--- config.mk ---
export PLATFORM = asap7
export DESIGN_NAME = trivium_stream_flat
export DESIGN_NICKNAME = d
export VERILOG_FILES = /design/src/rtl/trivium_pkg.sv /design/src/rtl/trivium_stream_if.sv /design/src/rtl/trivium_round.sv /design/src/rtl/trivium_stream.sv /design/src/flat_wrapper.sv
export SDC_FILE = /design/constraint.sdc
export NUM_CORES = 1
export LEC_CHECK = 0
export ABC_CLOCK_PERIOD_IN_PS = 470
export BUFFER_PORTS_ARGS = -buffer_cell BUFx3_ASAP7_75t_R
export CORE_MARGIN = 1
export CORE_UTILIZATION = 50
export CORNER = TC
export CTS_CLUSTER_DIAMETER = 8
export DETAILED_ROUTE_END_ITERATION = 8
export PLACE_DENSITY = 0.79
export RECOVER_POWER = 50
export SETUP_SLACK_MARGIN = 50.0
export SYNTH_ARGS = -nofsm -noshare
export SYNTH_HDL_FRONTEND = slang
export SYNTH_SLANG_ARGS = --single-unit
--- constraint.sdc ---
# times in ps, capacitances in fF
create_clock -name clk -period 470 [get_ports clk]
set_clock_uncertainty 15 [all_clocks]
set_input_delay 0 -clock clk [delete_from_list [all_inputs] [get_ports clk]]
set_output_delay 0 -clock clk [all_outputs]
set_load 5 [all_outputs]
--- src/rtl/trivium_pkg.sv ---
// trivium_pkg: shared widths, defaults, FSM states and key/IV byte placement for the Trivium keystream block
package trivium_pkg;
  localparam int STATE_W = 288;
  localparam int KEY_W = 80;
  localparam int IV_W = 80;
  localparam int CFG_BYTES = 20;
  localparam int DEF_INIT_ROUNDS = 1152;
  localparam int KEY_BYTES = KEY_W / 8;
  localparam int IV_BASE = 93;
  typedef enum logic [1:0] {IDLE, LOAD, INIT, RUN} state_e;
  // key bytes land at s1.., IV bytes at s94..; returns the 0-based LSB position of byte n
  function automatic logic [8:0] byte_base(input logic [4:0] n);
    return n < 5'(KEY_BYTES) ? 9'(n) * 9'd8 : 9'(n - 5'(KEY_BYTES)) * 9'd8 + 9'(IV_BASE);
  endfunction
endpackage

--- src/rtl/trivium_stream_if.sv ---
// trivium_stream_if: key/IV configuration and keystream handshake bundle
interface trivium_stream_if #(parameter int W = 8);
  logic cfg_start;
  logic cfg_valid;
  logic [7:0] cfg_data;
  logic cfg_ready;
  logic ks_valid;
  logic ks_ready;
  logic [W-1:0] ks_data;
  logic busy;
  logic [31:0] ks_count;
  modport master (
    output cfg_start, cfg_valid, cfg_data, ks_ready,
    input cfg_ready, ks_valid, ks_data, busy, ks_count
  );
  modport slave (
    input cfg_start, cfg_valid, cfg_data, ks_ready,
    output cfg_ready, ks_valid, ks_data, busy, ks_count
  );
endinterface

--- src/rtl/trivium_round.sv ---
// trivium_round: one combinational single-bit Trivium state update with its keystream bit
module trivium_round
  import trivium_pkg::*;
(
  input  logic [STATE_W-1:0] s,
  output logic [STATE_W-1:0] s_next,
  output logic               z
);
  logic t1, t2, t3;
  // bit s[j] holds Trivium s(j+1)
  always_comb begin
    t1 = s[65] ^ s[92];
    t2 = s[161] ^ s[176];
    t3 = s[242] ^ s[287];
    z = t1 ^ t2 ^ t3;
    s_next = {s[286:177], t2 ^ (s[174] & s[175]) ^ s[263],
              s[175:93],  t1 ^ (s[90] & s[91]) ^ s[170],
              s[91:0],    t3 ^ (s[285] & s[286]) ^ s[68]};
  end
endmodule

--- src/rtl/trivium_stream.sv ---
// trivium_stream: Trivium keystream generator with byte-wise key/IV load and W-bit output words
module trivium_stream
  import trivium_pkg::*;
#(
  parameter int W = 8,
  parameter int INIT_ROUNDS = DEF_INIT_ROUNDS
) (
  input logic clk,
  input logic rst_n,
  trivium_stream_if.slave bus
);
  localparam int INIT_CYC = INIT_ROUNDS / W;
  state_e state_q, state_d;
  logic [STATE_W-1:0] st;
  logic [STATE_W-1:0] chain [W+1];
  logic [W-1:0] z;
  logic [4:0] byte_cnt;
  logic [15:0] rnd_cnt;
  logic ks_valid_q;
  logic [W-1:0] ks_data_q;
  logic [31:0] ks_count_q;
  logic last_byte, last_rnd, advance;
  assign chain[0] = st;
  for (genvar i = 0; i < W; i++) begin : g_round
    trivium_round u_round (.s(chain[i]), .s_next(chain[i+1]), .z(z[i]));
  end
  always_comb begin
    last_byte = state_q == LOAD && bus.cfg_valid && byte_cnt == 5'(CFG_BYTES - 1);
    last_rnd = state_q == INIT && rnd_cnt == 16'(INIT_CYC - 1);
    advance = state_q == RUN && (!ks_valid_q || bus.ks_ready);
    state_d = bus.cfg_start ? LOAD : last_byte ? INIT : last_rnd ? RUN : state_q;
  end
  always_ff @(posedge clk) begin
    if (!rst_n) state_q <= IDLE;
    else state_q <= state_d;
  end
  // cfg_start pre-clears the state with the constant ones so LOAD only writes key/IV bytes
  always_ff @(posedge clk) begin
    if (!rst_n) begin
      st <= '0;
      byte_cnt <= '0;
      rnd_cnt <= '0;
      ks_valid_q <= 1'b0;
      ks_data_q <= '0;
      ks_count_q <= '0;
    end else if (bus.cfg_start) begin
      st <= {3'b111, {(STATE_W - 3){1'b0}}};
      byte_cnt <= '0;
      rnd_cnt <= '0;
      ks_valid_q <= 1'b0;
      ks_count_q <= '0;
    end else begin
      if (state_q == LOAD && bus.cfg_valid) begin
        st[byte_base(byte_cnt) +: 8] <= bus.cfg_data;
        byte_cnt <= byte_cnt + 5'd1;
      end
      if (state_q == INIT) begin
        st <= chain[W];
        rnd_cnt <= last_rnd ? '0 : rnd_cnt + 16'd1;
      end
      if (advance) begin
        st <= chain[W];
        ks_data_q <= z;
        ks_valid_q <= 1'b1;
      end
      if (ks_valid_q && bus.ks_ready && ks_count_q != '1) ks_count_q <= ks_count_q + 32'd1;
    end
  end
  assign bus.cfg_ready = state_q == LOAD;
  assign bus.busy = state_q == LOAD || state_q == INIT;
  assign bus.ks_valid = ks_valid_q;
  assign bus.ks_data = ks_data_q;
  assign bus.ks_count = ks_count_q;
endmodule

--- src/flat_wrapper.sv ---
// flat-port wrapper written by rule: the top's interface ports become plain ports
module trivium_stream_flat import trivium_pkg::*;
#(
  parameter int W = 8,
  parameter int INIT_ROUNDS = DEF_INIT_ROUNDS
)
  (clk, rst_n, bus_cfg_start, bus_cfg_valid, bus_cfg_data, bus_ks_ready, bus_cfg_ready, bus_ks_valid, bus_ks_data, bus_busy, bus_ks_count);
  trivium_stream_if #(.W(W)) bus_i ();
  input logic clk;
  input logic rst_n;
  input wire logic [$bits(bus_i.cfg_start)-1:0] bus_cfg_start;
  input wire logic [$bits(bus_i.cfg_valid)-1:0] bus_cfg_valid;
  input wire logic [$bits(bus_i.cfg_data)-1:0] bus_cfg_data;
  input wire logic [$bits(bus_i.ks_ready)-1:0] bus_ks_ready;
  output wire logic [$bits(bus_i.cfg_ready)-1:0] bus_cfg_ready;
  output wire logic [$bits(bus_i.ks_valid)-1:0] bus_ks_valid;
  output wire logic [$bits(bus_i.ks_data)-1:0] bus_ks_data;
  output wire logic [$bits(bus_i.busy)-1:0] bus_busy;
  output wire logic [$bits(bus_i.ks_count)-1:0] bus_ks_count;
  assign bus_i.cfg_start = bus_cfg_start;
  assign bus_i.cfg_valid = bus_cfg_valid;
  assign bus_i.cfg_data = bus_cfg_data;
  assign bus_i.ks_ready = bus_ks_ready;
  assign bus_cfg_ready = bus_i.cfg_ready;
  assign bus_ks_valid = bus_i.ks_valid;
  assign bus_ks_data = bus_i.ks_data;
  assign bus_busy = bus_i.busy;
  assign bus_ks_count = bus_i.ks_count;
  trivium_stream #(.W(W), .INIT_ROUNDS(INIT_ROUNDS)) u_core (.clk(clk), .rst_n(rst_n), .bus(bus_i));
endmodule
==> results by group, run 1 <==
STA
  • Hold slack final: 4.33 ps
  • Worst setup margin: 36.2 ps
  • Worst-Margin Slew: 374 ps
  • Min Tclk post-route: 434 ps
  • Setup TNS: 0 ps
  • Fmax: 2.31 GHz
  • Final slew viol count: 83
  • Setup violators final: 0
  • RSZ-0062 raised after global routing: false
  • Relative slew slack: -0.169
  • Final Hold Fails: 0
  • Period utilisation layout: 0.923

Layout
  • Utilization after layout: 0.539
  • Ratio of cells with drive above 1 in the final layout: 0.341
  • Most frequent cells in the layout: DFFHQNx1 (349), NAND2x1 (166), OA211x2 (157)
  • Fillers: 2566
  • Inserted Diodes: 0
  • Layout area overhead: 6.70%
  • Fin nets: 2083
  • Register Area: 103 µm²
  • Multi-input logic area: 153 µm²
  • Most common cell after layout, fill and taps aside: DFFHQNx1

Power
  • Final Power: 1.81 mW
  • Cell Pwr Density: 6180 nW/µm²
  • Int Pwr: 1.35 mW
  • Sequential Power Share: 0.492
  • Worst vdd ir: 0.00303 V
  • Comb power frac: 0.040
  • Sw Ratio: 0.256
  • Clock power frac: 0.468
  • Net Switching: 0.463 mW
  • Lkg Pwr: 287 nW

Setup path
  • Worst setup EP type: flip-flop
  • CP Data Required Time: 536 ps
  • Startpoint types: flip-flop
  • CP arrival: 499 ps
  • CP Class: flip-flop to flip-flop
  • Crit Path Max Fanout: 13

GRT
  • Tot GR Track Use: 0.125
  • Vias in the first global route: 17500
  • Grt ovf: 0
  • First-pass GRT wire length: 10200 µm
  • Largest net degree at the start of global routing: 115

Yosys
  • Post-synth top flop: DFFHQNx1
  • Warnings, synthesis: 1
  • Post-Syn Nets: 2074
  • Synth area leader: DFFHQNx1
  • Distinct cells, synth: 39
  • Synth top area cells: DFFHQNx1 (37%), OA211x2 (6.7%), NAND2x1 (5.3%), XNOR2x2 (5.3%), OA21x2 (4.2%)
  • Post-synthesis sequential area ratio: 0.374
  • Post-synth top area share: 0.374
  • Async SR Flop Fraction: 0
  • FF+latch count, synth: 352
  • Mapped Area: 274 µm²
  • Post-Synthesis Cells: 2061
  • Avg Inst Size Synth: 0.133 µm²

Clocking
  • Clock Latency Late Sink: 103 ps
  • Clock slew at reported path FFs: 18 ps
  • Clk Tree Root Cell: BUFx8
  • Longest Clk Path Bufs: 3
  • CTS tree: built
  • Clock sink total: 352
  • Inserted Clock Buffers: 26
  • H-tree depth: 1

Place
  • Pre-CTS setup slack: 49.5 ps
  • GP Congestion: 0.679
  • Port bufs: 55
  • Detail Placement HPWL: 4780 µm

Die
  • Initial core utilization: 0.505
  • CORE AREA: 543 µm²
  • # IOs: 56
  • Die X: 25.4 µm
  • Die Ht: 25.4 µm
  • Die footprint: 646 µm²
  • Row cnt: 86

Routing
  • Vias per inst: 8.97
  • Antenna Nets Post-Route: 0
  • Final wirelength: 6920 µm
  • DR iter-0 viols: 701
  • Drt drc: 0
  • Vias: 20300
  • WL/cell: 3.06 µm
  • TritonRoute pass-1 iters: 4

Status
  • Status: finished with violations
  • Failing checks: max-slew violations

Hold path
  • Min-Delay Path Class: primary input to flip-flop

Flow run
  • Max Cap Violations: 0
==> cells by family after synthesis <==
kind of cell,Yosys count,synth area share
buffers and inverters,311,0.0695
DFF,352,0.374
and+or+nand+nor,706,0.233
AOI/OAI and AO/OA,584,0.259
xor gates and xnor gates,108,0.0635
==> critical path, cell delays in order (launching register included) <==
cell and delay (ps):
DFFHQNx1 91, BUFx2 52, INVx1 49, AND4x1 43, OA211x2 66, OR2x2 44
OAI22x1 17, OA21x2 27
==> per-layer routing <==
layer | vias up | track usage | routed length, µm
M1 | 7321 | - | -
M2 | 11000 | 0.295 | 2320
M3 | 1804 | 0.250 | 3310
M4 | 189 | 0.0386 | 1040
M5 | 18 | 0.0231 | 203
M6 | 8 | 0 | 9
M7 | - | 0.00434 | 25
==> area by class of cell <==
class	instances	area share
Multi-Input combinational cell	1398	0.521
Clock inverter	20	0.0166
Tap cell	172	0.0171
Inverter	137	0.0205
Timing Repair Buffer	155	0.0436
Clock buffer	28	0.0296
Sequential cell	352	0.351
==> synth_stat cells (3+ instances only) <==
cell type,instances
OA22x2,4
OAI21x1,37
AO21x1,48
BUFx3,14
AND4x1,32
NOR2x1,105
AOI22x1,14
OA21x2,113
OR4x1,19
XOR2x2,12
BUFx2,158
INVx1,136
NAND2x1,167
OA31x2,3
AOI211x1,42
XNOR2x1,5
XNOR2x2,91
DFFHQNx1,352
OR4x2,4
AO32x1,42
AND5x1,8
OA211x2,157
AOI21x1,39
OR2x2,27
OR5x1,16
NOR3x1,5
OAI22x1,67
OA222x2,4
AND2x2,86
AND3x1,127
OR3x1,105
AO221x1,12
==> power groups by stage <==
stage	logic, mW	registers [mW]	clock network (mW)
CTS	0.0715	0.892	0.846
global route	0.0739	0.888	0.872
global placement	0.0643	0.922	0
floorplan	0.0494	0.922	0
detailed placement	0.0645	0.922	0
finish	0.0721	0.890	0.846
==> path summary, 6_finish.rpt <==
path | slack, ps | startpoint | cells past startpoint | endpoint
worst min-delay path | 4 | bus_ks_ready | 6 | u_core.bus.ks_count[0]
worst max-delay path | 36 | u_core.byte_cnt[1] | 7 | u_core.st[223]
worst min register to register | 38 | u_core.st[34] | 1 | u_core.st[42]
worst max register to register | 36 | u_core.byte_cnt[1] | 7 | u_core.st[223]
==> what timing repair did <==
item / CTS / global route
gates resized for setup: 3 / 9
hold buffers: 50 / 1
setup buffers: 0 / 0
endpoints found under the hold margin: 104 / 1
setup endpoints to repair: 7 / 32
==> registers in the layout, summed over array words and instances (netlist names) <==
| signal | cells |
|---|---|
| u_core.st | 288 |
| u_core.rnd_cnt | 16 |
| u_core.bus.ks_data | 8 |
| u_core.byte_cnt | 5 |
| u_core.state_q | 2 |
| u_core.bus.ks_count | 32 |
| u_core.bus.ks_valid | 1 |
==> through the flow <==
step / instances / area [µm²]
CTS: 2261 / 293
global placement: 2163 / 276
floorplan: 2061 / 274
detailed placement: 2163 / 276
global route: 2262 / 292
finish: 2262 / 292
Power figures use the tool's default switching activity.
==> inputs of run 2 (changes only) <==
--- a/config.mk
+++ b/config.mk
@@ -12,7 +12,7 @@
 export CORNER = TC
 export CTS_CLUSTER_DIAMETER = 8
 export DETAILED_ROUTE_END_ITERATION = 8
-export PLACE_DENSITY = 0.79
+export PLACE_DENSITY = 0.7
 export RECOVER_POWER = 50
 export SETUP_SLACK_MARGIN = 50.0
 export SYNTH_ARGS = -nofsm -noshare
==> results by group, run 2 (synthesized netlist as in run 1, its figures left out) <==
Status
  • Status: finished, final reports clean

Place
  • GP Congestion: 0.619 (-8.8%)
  • Detail Placement HPWL: 4970 µm (+4.0%)
  • Cell Area, Placed: 277 µm² (+0.24%)
  • Port bufs: 55 (unchanged)
  • DP Cell Count: 2170 (+0.32%)

Die
  • CORE AREA: 543 µm² (unchanged)
  • Die X: 25.4 µm (unchanged)
  • Die footprint: 646 µm² (unchanged)
  • Row cnt: 86 (unchanged)
  • # IOs: 56 (unchanged)
  • Initial core utilization: 0.505 (unchanged)
  • Die Ht: 25.4 µm (unchanged)

Setup path
  • CP arrival: 505 ps (+6 ps)
  • Crit Path Max Fanout: 28 (+15)
  • Startpoint types: flip-flop
  • RR Startpoint: u_core.state_q[0]
  • Worst setup EP type: flip-flop
  • FF-to-FF End: u_core.st[205]
  • Crit path top cell by count: BUFx2
  • CP bufs+invs: 4 (+2)
  • Family with the most delay on the worst path: buffers and inverters
  • CP Data Required Time: 545 ps (+9 ps)
  • R2r setup slk: 39 ps (+3 ps)
  • Crit-path max cell delay: 78 ps (-13 ps)
  • Cell chain of the critical path: INVx1 > BUFx2 > AO21x1 > BUFx2 > BUFx2 > OA211x2 > OA31x2
  • R2R depth: 7 (unchanged)
  • CP Class: flip-flop to flip-flop
  • CP max stage cell: DFFHQNx1

Routing
  • DR iter-0 viols: 649 (-7.4%)
  • WL/cell: 3.13 µm (+2.5%)
  • TritonRoute pass-1 iters: 4 (unchanged)
  • Vias per inst: 8.91 (-0.67%)
  • Final wirelength: 7140 µm (+3.2%)
  • Drt drc: 0 (unchanged)
  • Vias: 20300 (+0.079%)
  • Antenna Nets Post-Route: 0 (unchanged)

STA
  • Worst-Margin Slew: 206 ps (-168 ps)
  • Fmax: 2.32 GHz (+0.66%)
  • Min Tclk post-route: 431 ps (-2.86 ps)
  • Final slew viol count: 0 (-100%)
  • Setup TNS: 0 ps (unchanged)
  • Period utilisation layout: 0.917 (-0.00608)
  • Hold slack final: 4.67 ps (+0.333 ps)
  • RSZ-0062 raised after global routing: false
  • Relative slew slack: 0.356 (+0.526)
  • Final Hold Fails: 0 (unchanged)
  • Setup violators final: 0 (unchanged)

Layout
  • Largest register FFs: 288 (unchanged)
  • Fin nets: 2098 (+0.72%)
  • Most common cell after layout, fill and taps aside: DFFHQNx1
  • Ratio of cells with drive above 1 in the final layout: 0.346 (+0.00437)
  • Layout area overhead: 7.34%
  • Inserted Diodes: 0 (unchanged)
  • Most frequent cells in the layout: DFFHQNx1 (351), NAND2x1 (166), OA211x2 (157)
  • Layout Cells excl Fill: 2279 (+0.75%)
  • Final instance area: 294 µm² (+0.60%)
  • Utilization after layout: 0.542 (+0.00322)
  • Biggest register: u_core.st

Hold path
  • WHS Endpoint: u_core.st[285]
  • Min-Delay Path Class: primary input to flip-flop
  • Worst hold path cell count: 7 (+1)
  • HP Start: rst_n

GRT
  • Vias in the first global route: 17600 (+0.82%)
  • Largest net degree at the start of global routing: 90 (-22%)
  • First-pass GRT wire length: 10400 µm (+1.8%)
  • Tot GR Track Use: 0.129 (+0.00358)
  • Grt ovf: 0 (unchanged)

Power
  • Worst vdd ir: 0.00252 V (-17%)
  • Lkg Pwr: 289 nW (+0.70%)
  • Cell Pwr Density: 6200 nW/µm² (+0.22%)

Clocking
  • Clock slew at reported path FFs: 17 ps (-2 ps)
  • Longest Clk Path Bufs: 3 (unchanged)
  • H-tree depth: 1 (unchanged)
  • CTS tree: built
  • Clk Tree Root Cell: BUFx8
  • Clock sink total: 352 (unchanged)
  • Clock Latency Late Sink: 102 ps (about the same)
  • Inserted Clock Buffers: 28 (+7.7%)

Flow run
  • Max Cap Violations: 0 (unchanged)
## run 2: cell types whose count changed in the layout (fill, tap and decap cells not counted), moves of 3 or more
cell / delta
BUFx2: +15
INVx3: -4
CKINVDCx8: +3
INVx8: +3
## run 2: cell type report
cell class	instances	area (µm²)
Sequential cell	352	103
Fill cell	2682	249
Clock buffer	31	8.76
Clock inverter	21	5.37
Multi-Input combinational cell	1398	153
Timing Repair Buffer	168	13.8
Inverter	137	6.01
Tap cell	172	5.02
## run 2: power breakdown
part | internal [mW] | total [mW] | switching [mW]
clock | 0.436 | 0.858 | 0.422
sequential | 0.889 | 0.892 | 0.00217
combinational | 0.0233 | 0.0732 | 0.0497
total | 1.35 | 1.82 | 0.474
## run 2: worst max path at each step
stage                                start                      end  cells past startpoint
finish                   u_core.state_q[0]           u_core.st[205]                      7
global route             u_core.state_q[0]           u_core.st[197]                      7
CTS                     u_core.byte_cnt[1]           u_core.st[180]                      7
detailed placement      u_core.byte_cnt[2]           u_core.st[240]                      6
global placement        u_core.byte_cnt[2]           u_core.st[243]                      6
floorplan           u_core.bus.ks_count[0]  u_core.bus.ks_count[19]                      7
## run 2: per-stage QoR
stage	setup slack [ps]	power, mW
after detailed placement	43.0	0.987
after CTS	51.7	1.83
final	39.1	1.82
after floorplan	111	0.971
after global placement	50.5	0.987
after global routing	28.1	1.85
## run 2: repair_timing
item / CTS / global route
endpoints found under the hold margin: 203 / 0
pin swaps: 0 / 1
gates resized for setup: 3 / 5
gates cloned: 0 / 0
setup endpoints to repair: 10 / 28
setup buffers: 0 / 4
hold buffers: 53 / 0
## run 2: metal layers
metal / global-route usage / wire length [µm] / up-vias / share of wire
M6: 0 / 0 / 0 / 0
M4: 0.0420 / 960 / 210 / 0.13
M1: - / - / 7353 / -
M7: 0 / 0 / - / 0
M2: 0.306 / 2590 / 11200 / 0.36
M3: 0.252 / 3360 / 1570 / 0.47
M5: 0.0287 / 228 / 3 / 0.032
## run 2: worst reg2reg max path, stage by stage (launching register included)
cell and delay, ps:
DFFHQNx1 78, INVx1 23, BUFx2 38, AO21x1 42
BUFx2 52, BUFx2 77, OA211x2 69, OA31x2 25
==> inputs of run 3 (changes only) <==
--- a/config.mk
+++ b/config.mk
@@ -17,4 +17,6 @@
 export SETUP_SLACK_MARGIN = 50.0
 export SYNTH_ARGS = -nofsm -noshare
 export SYNTH_HDL_FRONTEND = slang
+export SYNTH_HIERARCHICAL = 1
+export SYNTH_MINIMUM_KEEP_SIZE = 0
 export SYNTH_SLANG_ARGS = --single-unit
==> results by group, run 3 <==
Power
  • Cell Pwr Density: 6110 nW/µm² (-1.3%)
  • Lkg Pwr: 317 nW (+9.7%)
  • Worst vdd ir: 0.00307 V (+22%)

Setup path
  • CP arrival: 516 ps (+11 ps)
  • R2r setup slk: 26 ps (-13 ps)
  • Cell chain of the critical path: BUFx2 > AO21x1 > BUFx10 > OR2x2 > OA211x2 > OA21x2
  • Crit-path max cell delay: 79 ps (about the same)
  • Family with the most delay on the worst path: compound AO/OA/AOI/OAI gates
  • Critical path endpoint: u_core/st[256]
  • CP bufs+invs: 2 (-2)
  • Worst Setup SP: u_core/state_q[1]
  • CP Class: flip-flop to flip-flop
  • CP Data Required Time: 543 ps (-2 ps)
  • R2R depth: 6 (-1)
  • CP max stage cell: AO21x1
  • Crit Path Max Fanout: 91 (+230%)
  • FF-to-FF End: u_core/st[256]
  • Worst setup EP type: flip-flop
  • RR Startpoint: u_core/state_q[1]
  • Critical path depth: 6 (-1)
  • Startpoint types: flip-flop

Status
  • Status: finished with violations
  • Failing checks: max-slew violations

STA
  • Period utilisation layout: 0.944 (+0.0275)
  • Hold slack final: 3.03 ps (-1.63 ps)
  • Fmax: 2.25 GHz (-2.9%)
  • Worst setup margin: 26.2 ps (-12.9 ps)
  • Final slew viol count: 11 (+11)
  • Min Tclk post-route: 444 ps (+12.9 ps)
  • Worst-Margin Slew: 322 ps (+116 ps)
  • Setup TNS: 0 ps (unchanged)
  • RSZ-0062 raised after global routing: true
  • Final Hold Fails: 0 (unchanged)
  • Setup violators final: 0 (unchanged)
  • Relative slew slack: -0.00655 (-0.363)

GRT
  • M2 usage: 0.207 (-0.0994)
  • M4 usage: 0.0224 (-0.0196)
  • Tot GR Track Use: 0.0850 (-0.0440)
  • Largest net degree at the start of global routing: 147 (+63%)
  • Grt ovf: 0 (unchanged)
  • First-pass GRT wire length: 11000 µm (+6.2%)
  • Global routing's busiest layer: M2
  • Vias in the first global route: 18300 (+3.6%)
  • M3 Use GR: 0.167 (-0.0849)

Yosys
  • Warnings, synthesis: 41 (+40)
  • Most frequent cell after synthesis: BUFx2
  • FF+latch count, synth: 352 (unchanged)
  • Mapped Area: 451 µm² (+64%)
  • Distinct cells, synth: 42 (+7.7%)
  • Avg Inst Size Synth: 0.0980 µm² (-26%)
  • Synth area leader: BUFx2
  • Post-Synthesis Cells: 4596 (+120%)
  • Post-synth top cells: BUFx2 (2438), DFFHQNx1 (352), INVx1 (341), OA21x2 (219), AND3x1 (162)
  • Async SR Flop Fraction: 0 (unchanged)
  • Post-synth top area share: 0.394 (+0.0200)
  • Post-synth top flop: DFFHQNx1
  • Post-synthesis sequential area ratio: 0.228 (-0.147)
  • Synth top area cells: BUFx2 (39%), DFFHQNx1 (23%), OA21x2 (5.0%), OA211x2 (3.5%), INVx1 (3.3%)
  • Post-Syn Nets: 4609 (+120%)

Clocking
  • Clock slew at reported path FFs: 18 ps (about the same)
  • Longest Clk Path Bufs: 3 (unchanged)
  • CTS tree: built
  • Clock sink total: 352 (unchanged)
  • H-tree depth: 1 (unchanged)
  • Clk Tree Root Cell: BUFx8
  • Inserted Clock Buffers: 28 (unchanged)
  • Clock Latency Late Sink: 101 ps (-2 ps)

Layout
  • Fin nets: 2333 (+11%)
  • Most frequent cells in the layout: DFFHQNx1 (350), INVx1 (340), OA21x2 (219)
  • Utilization after layout: 0.344 (-0.198)
  • Layout Cells excl Fill: 2617 (+15%)
  • Most common cell after layout, fill and taps aside: DFFHQNx1
  • Inserted Diodes: 0 (unchanged)
  • Ratio of cells with drive above 1 in the final layout: 0.332 (-0.0132)
  • Layout area overhead: -32.1%
  • Biggest register: u_core/st
  • Largest register FFs: 288 (unchanged)

Place
  • Detail Placement HPWL: 5100 µm (+2.6%)
  • Pre-CTS setup slack: 59.0 ps (+16.0 ps)
  • DP Cell Count: 2514 (+16%)
  • Port bufs: 55 (unchanged)
  • GP Congestion: 0.616 (-0.52%)

Die
  • Die Ht: 32.0 µm (+26%)
  • Row cnt: 110 (+28%)
  • CORE AREA: 890 µm² (+64%)
  • # IOs: 56 (unchanged)
  • Die footprint: 1030 µm² (+59%)
  • Initial core utilization: 0.506 (+0.00129)
  • Die X: 32.0 µm (+26%)

Routing
  • TritonRoute pass-1 iters: 4 (unchanged)
  • M3 WL: 3610 µm (+7.3%)
  • DR iter-0 viols: 784 (+21%)
  • M4 WL: 1040 µm (+8.6%)
  • Final wirelength: 7580 µm (+6.2%)
  • Drt drc: 0 (unchanged)
  • M2 WL: 2720 µm (+5.3%)
  • Vias per inst: 8.35 (-6.3%)
  • Vias: 21900 (+7.6%)
  • WL/cell: 2.90 µm (-7.5%)
  • Antenna Nets Post-Route: 0 (unchanged)

Hold path
  • Min-Delay Path Class: primary input to flip-flop
  • Worst hold path cell count: 6 (-1)
  • HP Start: rst_n

Flow run
  • Max Cap Violations: 0 (unchanged)
-- run 3: where the power goes --
group / internal, mW / leakage (nW) / switching, mW
registers: 0.889 / 77.1 / 0.000657
clock network: 0.475 / 19.2 / 0.429
logic: 0.0248 / 221 / 0.0509
total: 1.39 / 317 / 0.480
-- run 3: cell families (layout without fill, tap and decap cells) --
family | Yosys count | count (layout) | synth area share
flip-flops | 352 | 352 | 0.228
AND/OR/NAND/NOR | 618 | 618 | 0.124
buffers and inverters | 2800 | 545 | 0.432
AO/OA/AOI/OAI | 724 | 724 | 0.176
XOR/XNOR | 102 | 102 | 0.0390
-- run 3: worst min-delay path: cells and delay by family --
family | cells | cell delay (ps)
AO/OA/AOI/OAI | 1 | 28
buffers and inverters | 5 | 101
-- run 3: repair_timing --
action,4_1_cts,5_1_grt
endpoints found under the setup margin,0,43
resized for setup,0,9
hold buffers,52,0
endpoints found under the hold margin,155,0
setup buffers,0,0
-- run 3: routing by layer --
metal	part of all wire	vias up
M6	0.00026	0
M4	0.14	195
M7	0	-
M5	0.027	2
M1	-	7896
M3	0.48	1807
M2	0.36	12000
-- run 3: how the worst min path moves through the flow --
stage          slack [ps]                 to
3_5_place_dp           22     u_core/st[285]
2_1_floorplan          -4     u_core/st[285]
6_report                3  u_core/state_q[0]
4_1_cts               0.1       u_core/st[4]
3_3_place_gp           21     u_core/st[286]
5_1_grt                 1  u_core/state_q[0]
-- run 3: layout make-up --
cell class                      count  area [µm²]
Clock buffer                       34        9.71
Tap cell                          276        8.05
Multi-Input combinational cell   1444         153
Fill cell                        3985         584
Sequential cell                   352         103
Clock inverter                     17        4.74
Timing Repair Buffer              149        12.3
Inverter                          345        15.2
-- run 3: per-stage QoR --
step	total power, mW	area, µm²
after floorplan	0.984	451
after global placement	0.990	288
after detailed placement	0.990	288
after CTS	1.87	307
after global routing	1.90	306
final	1.87	306
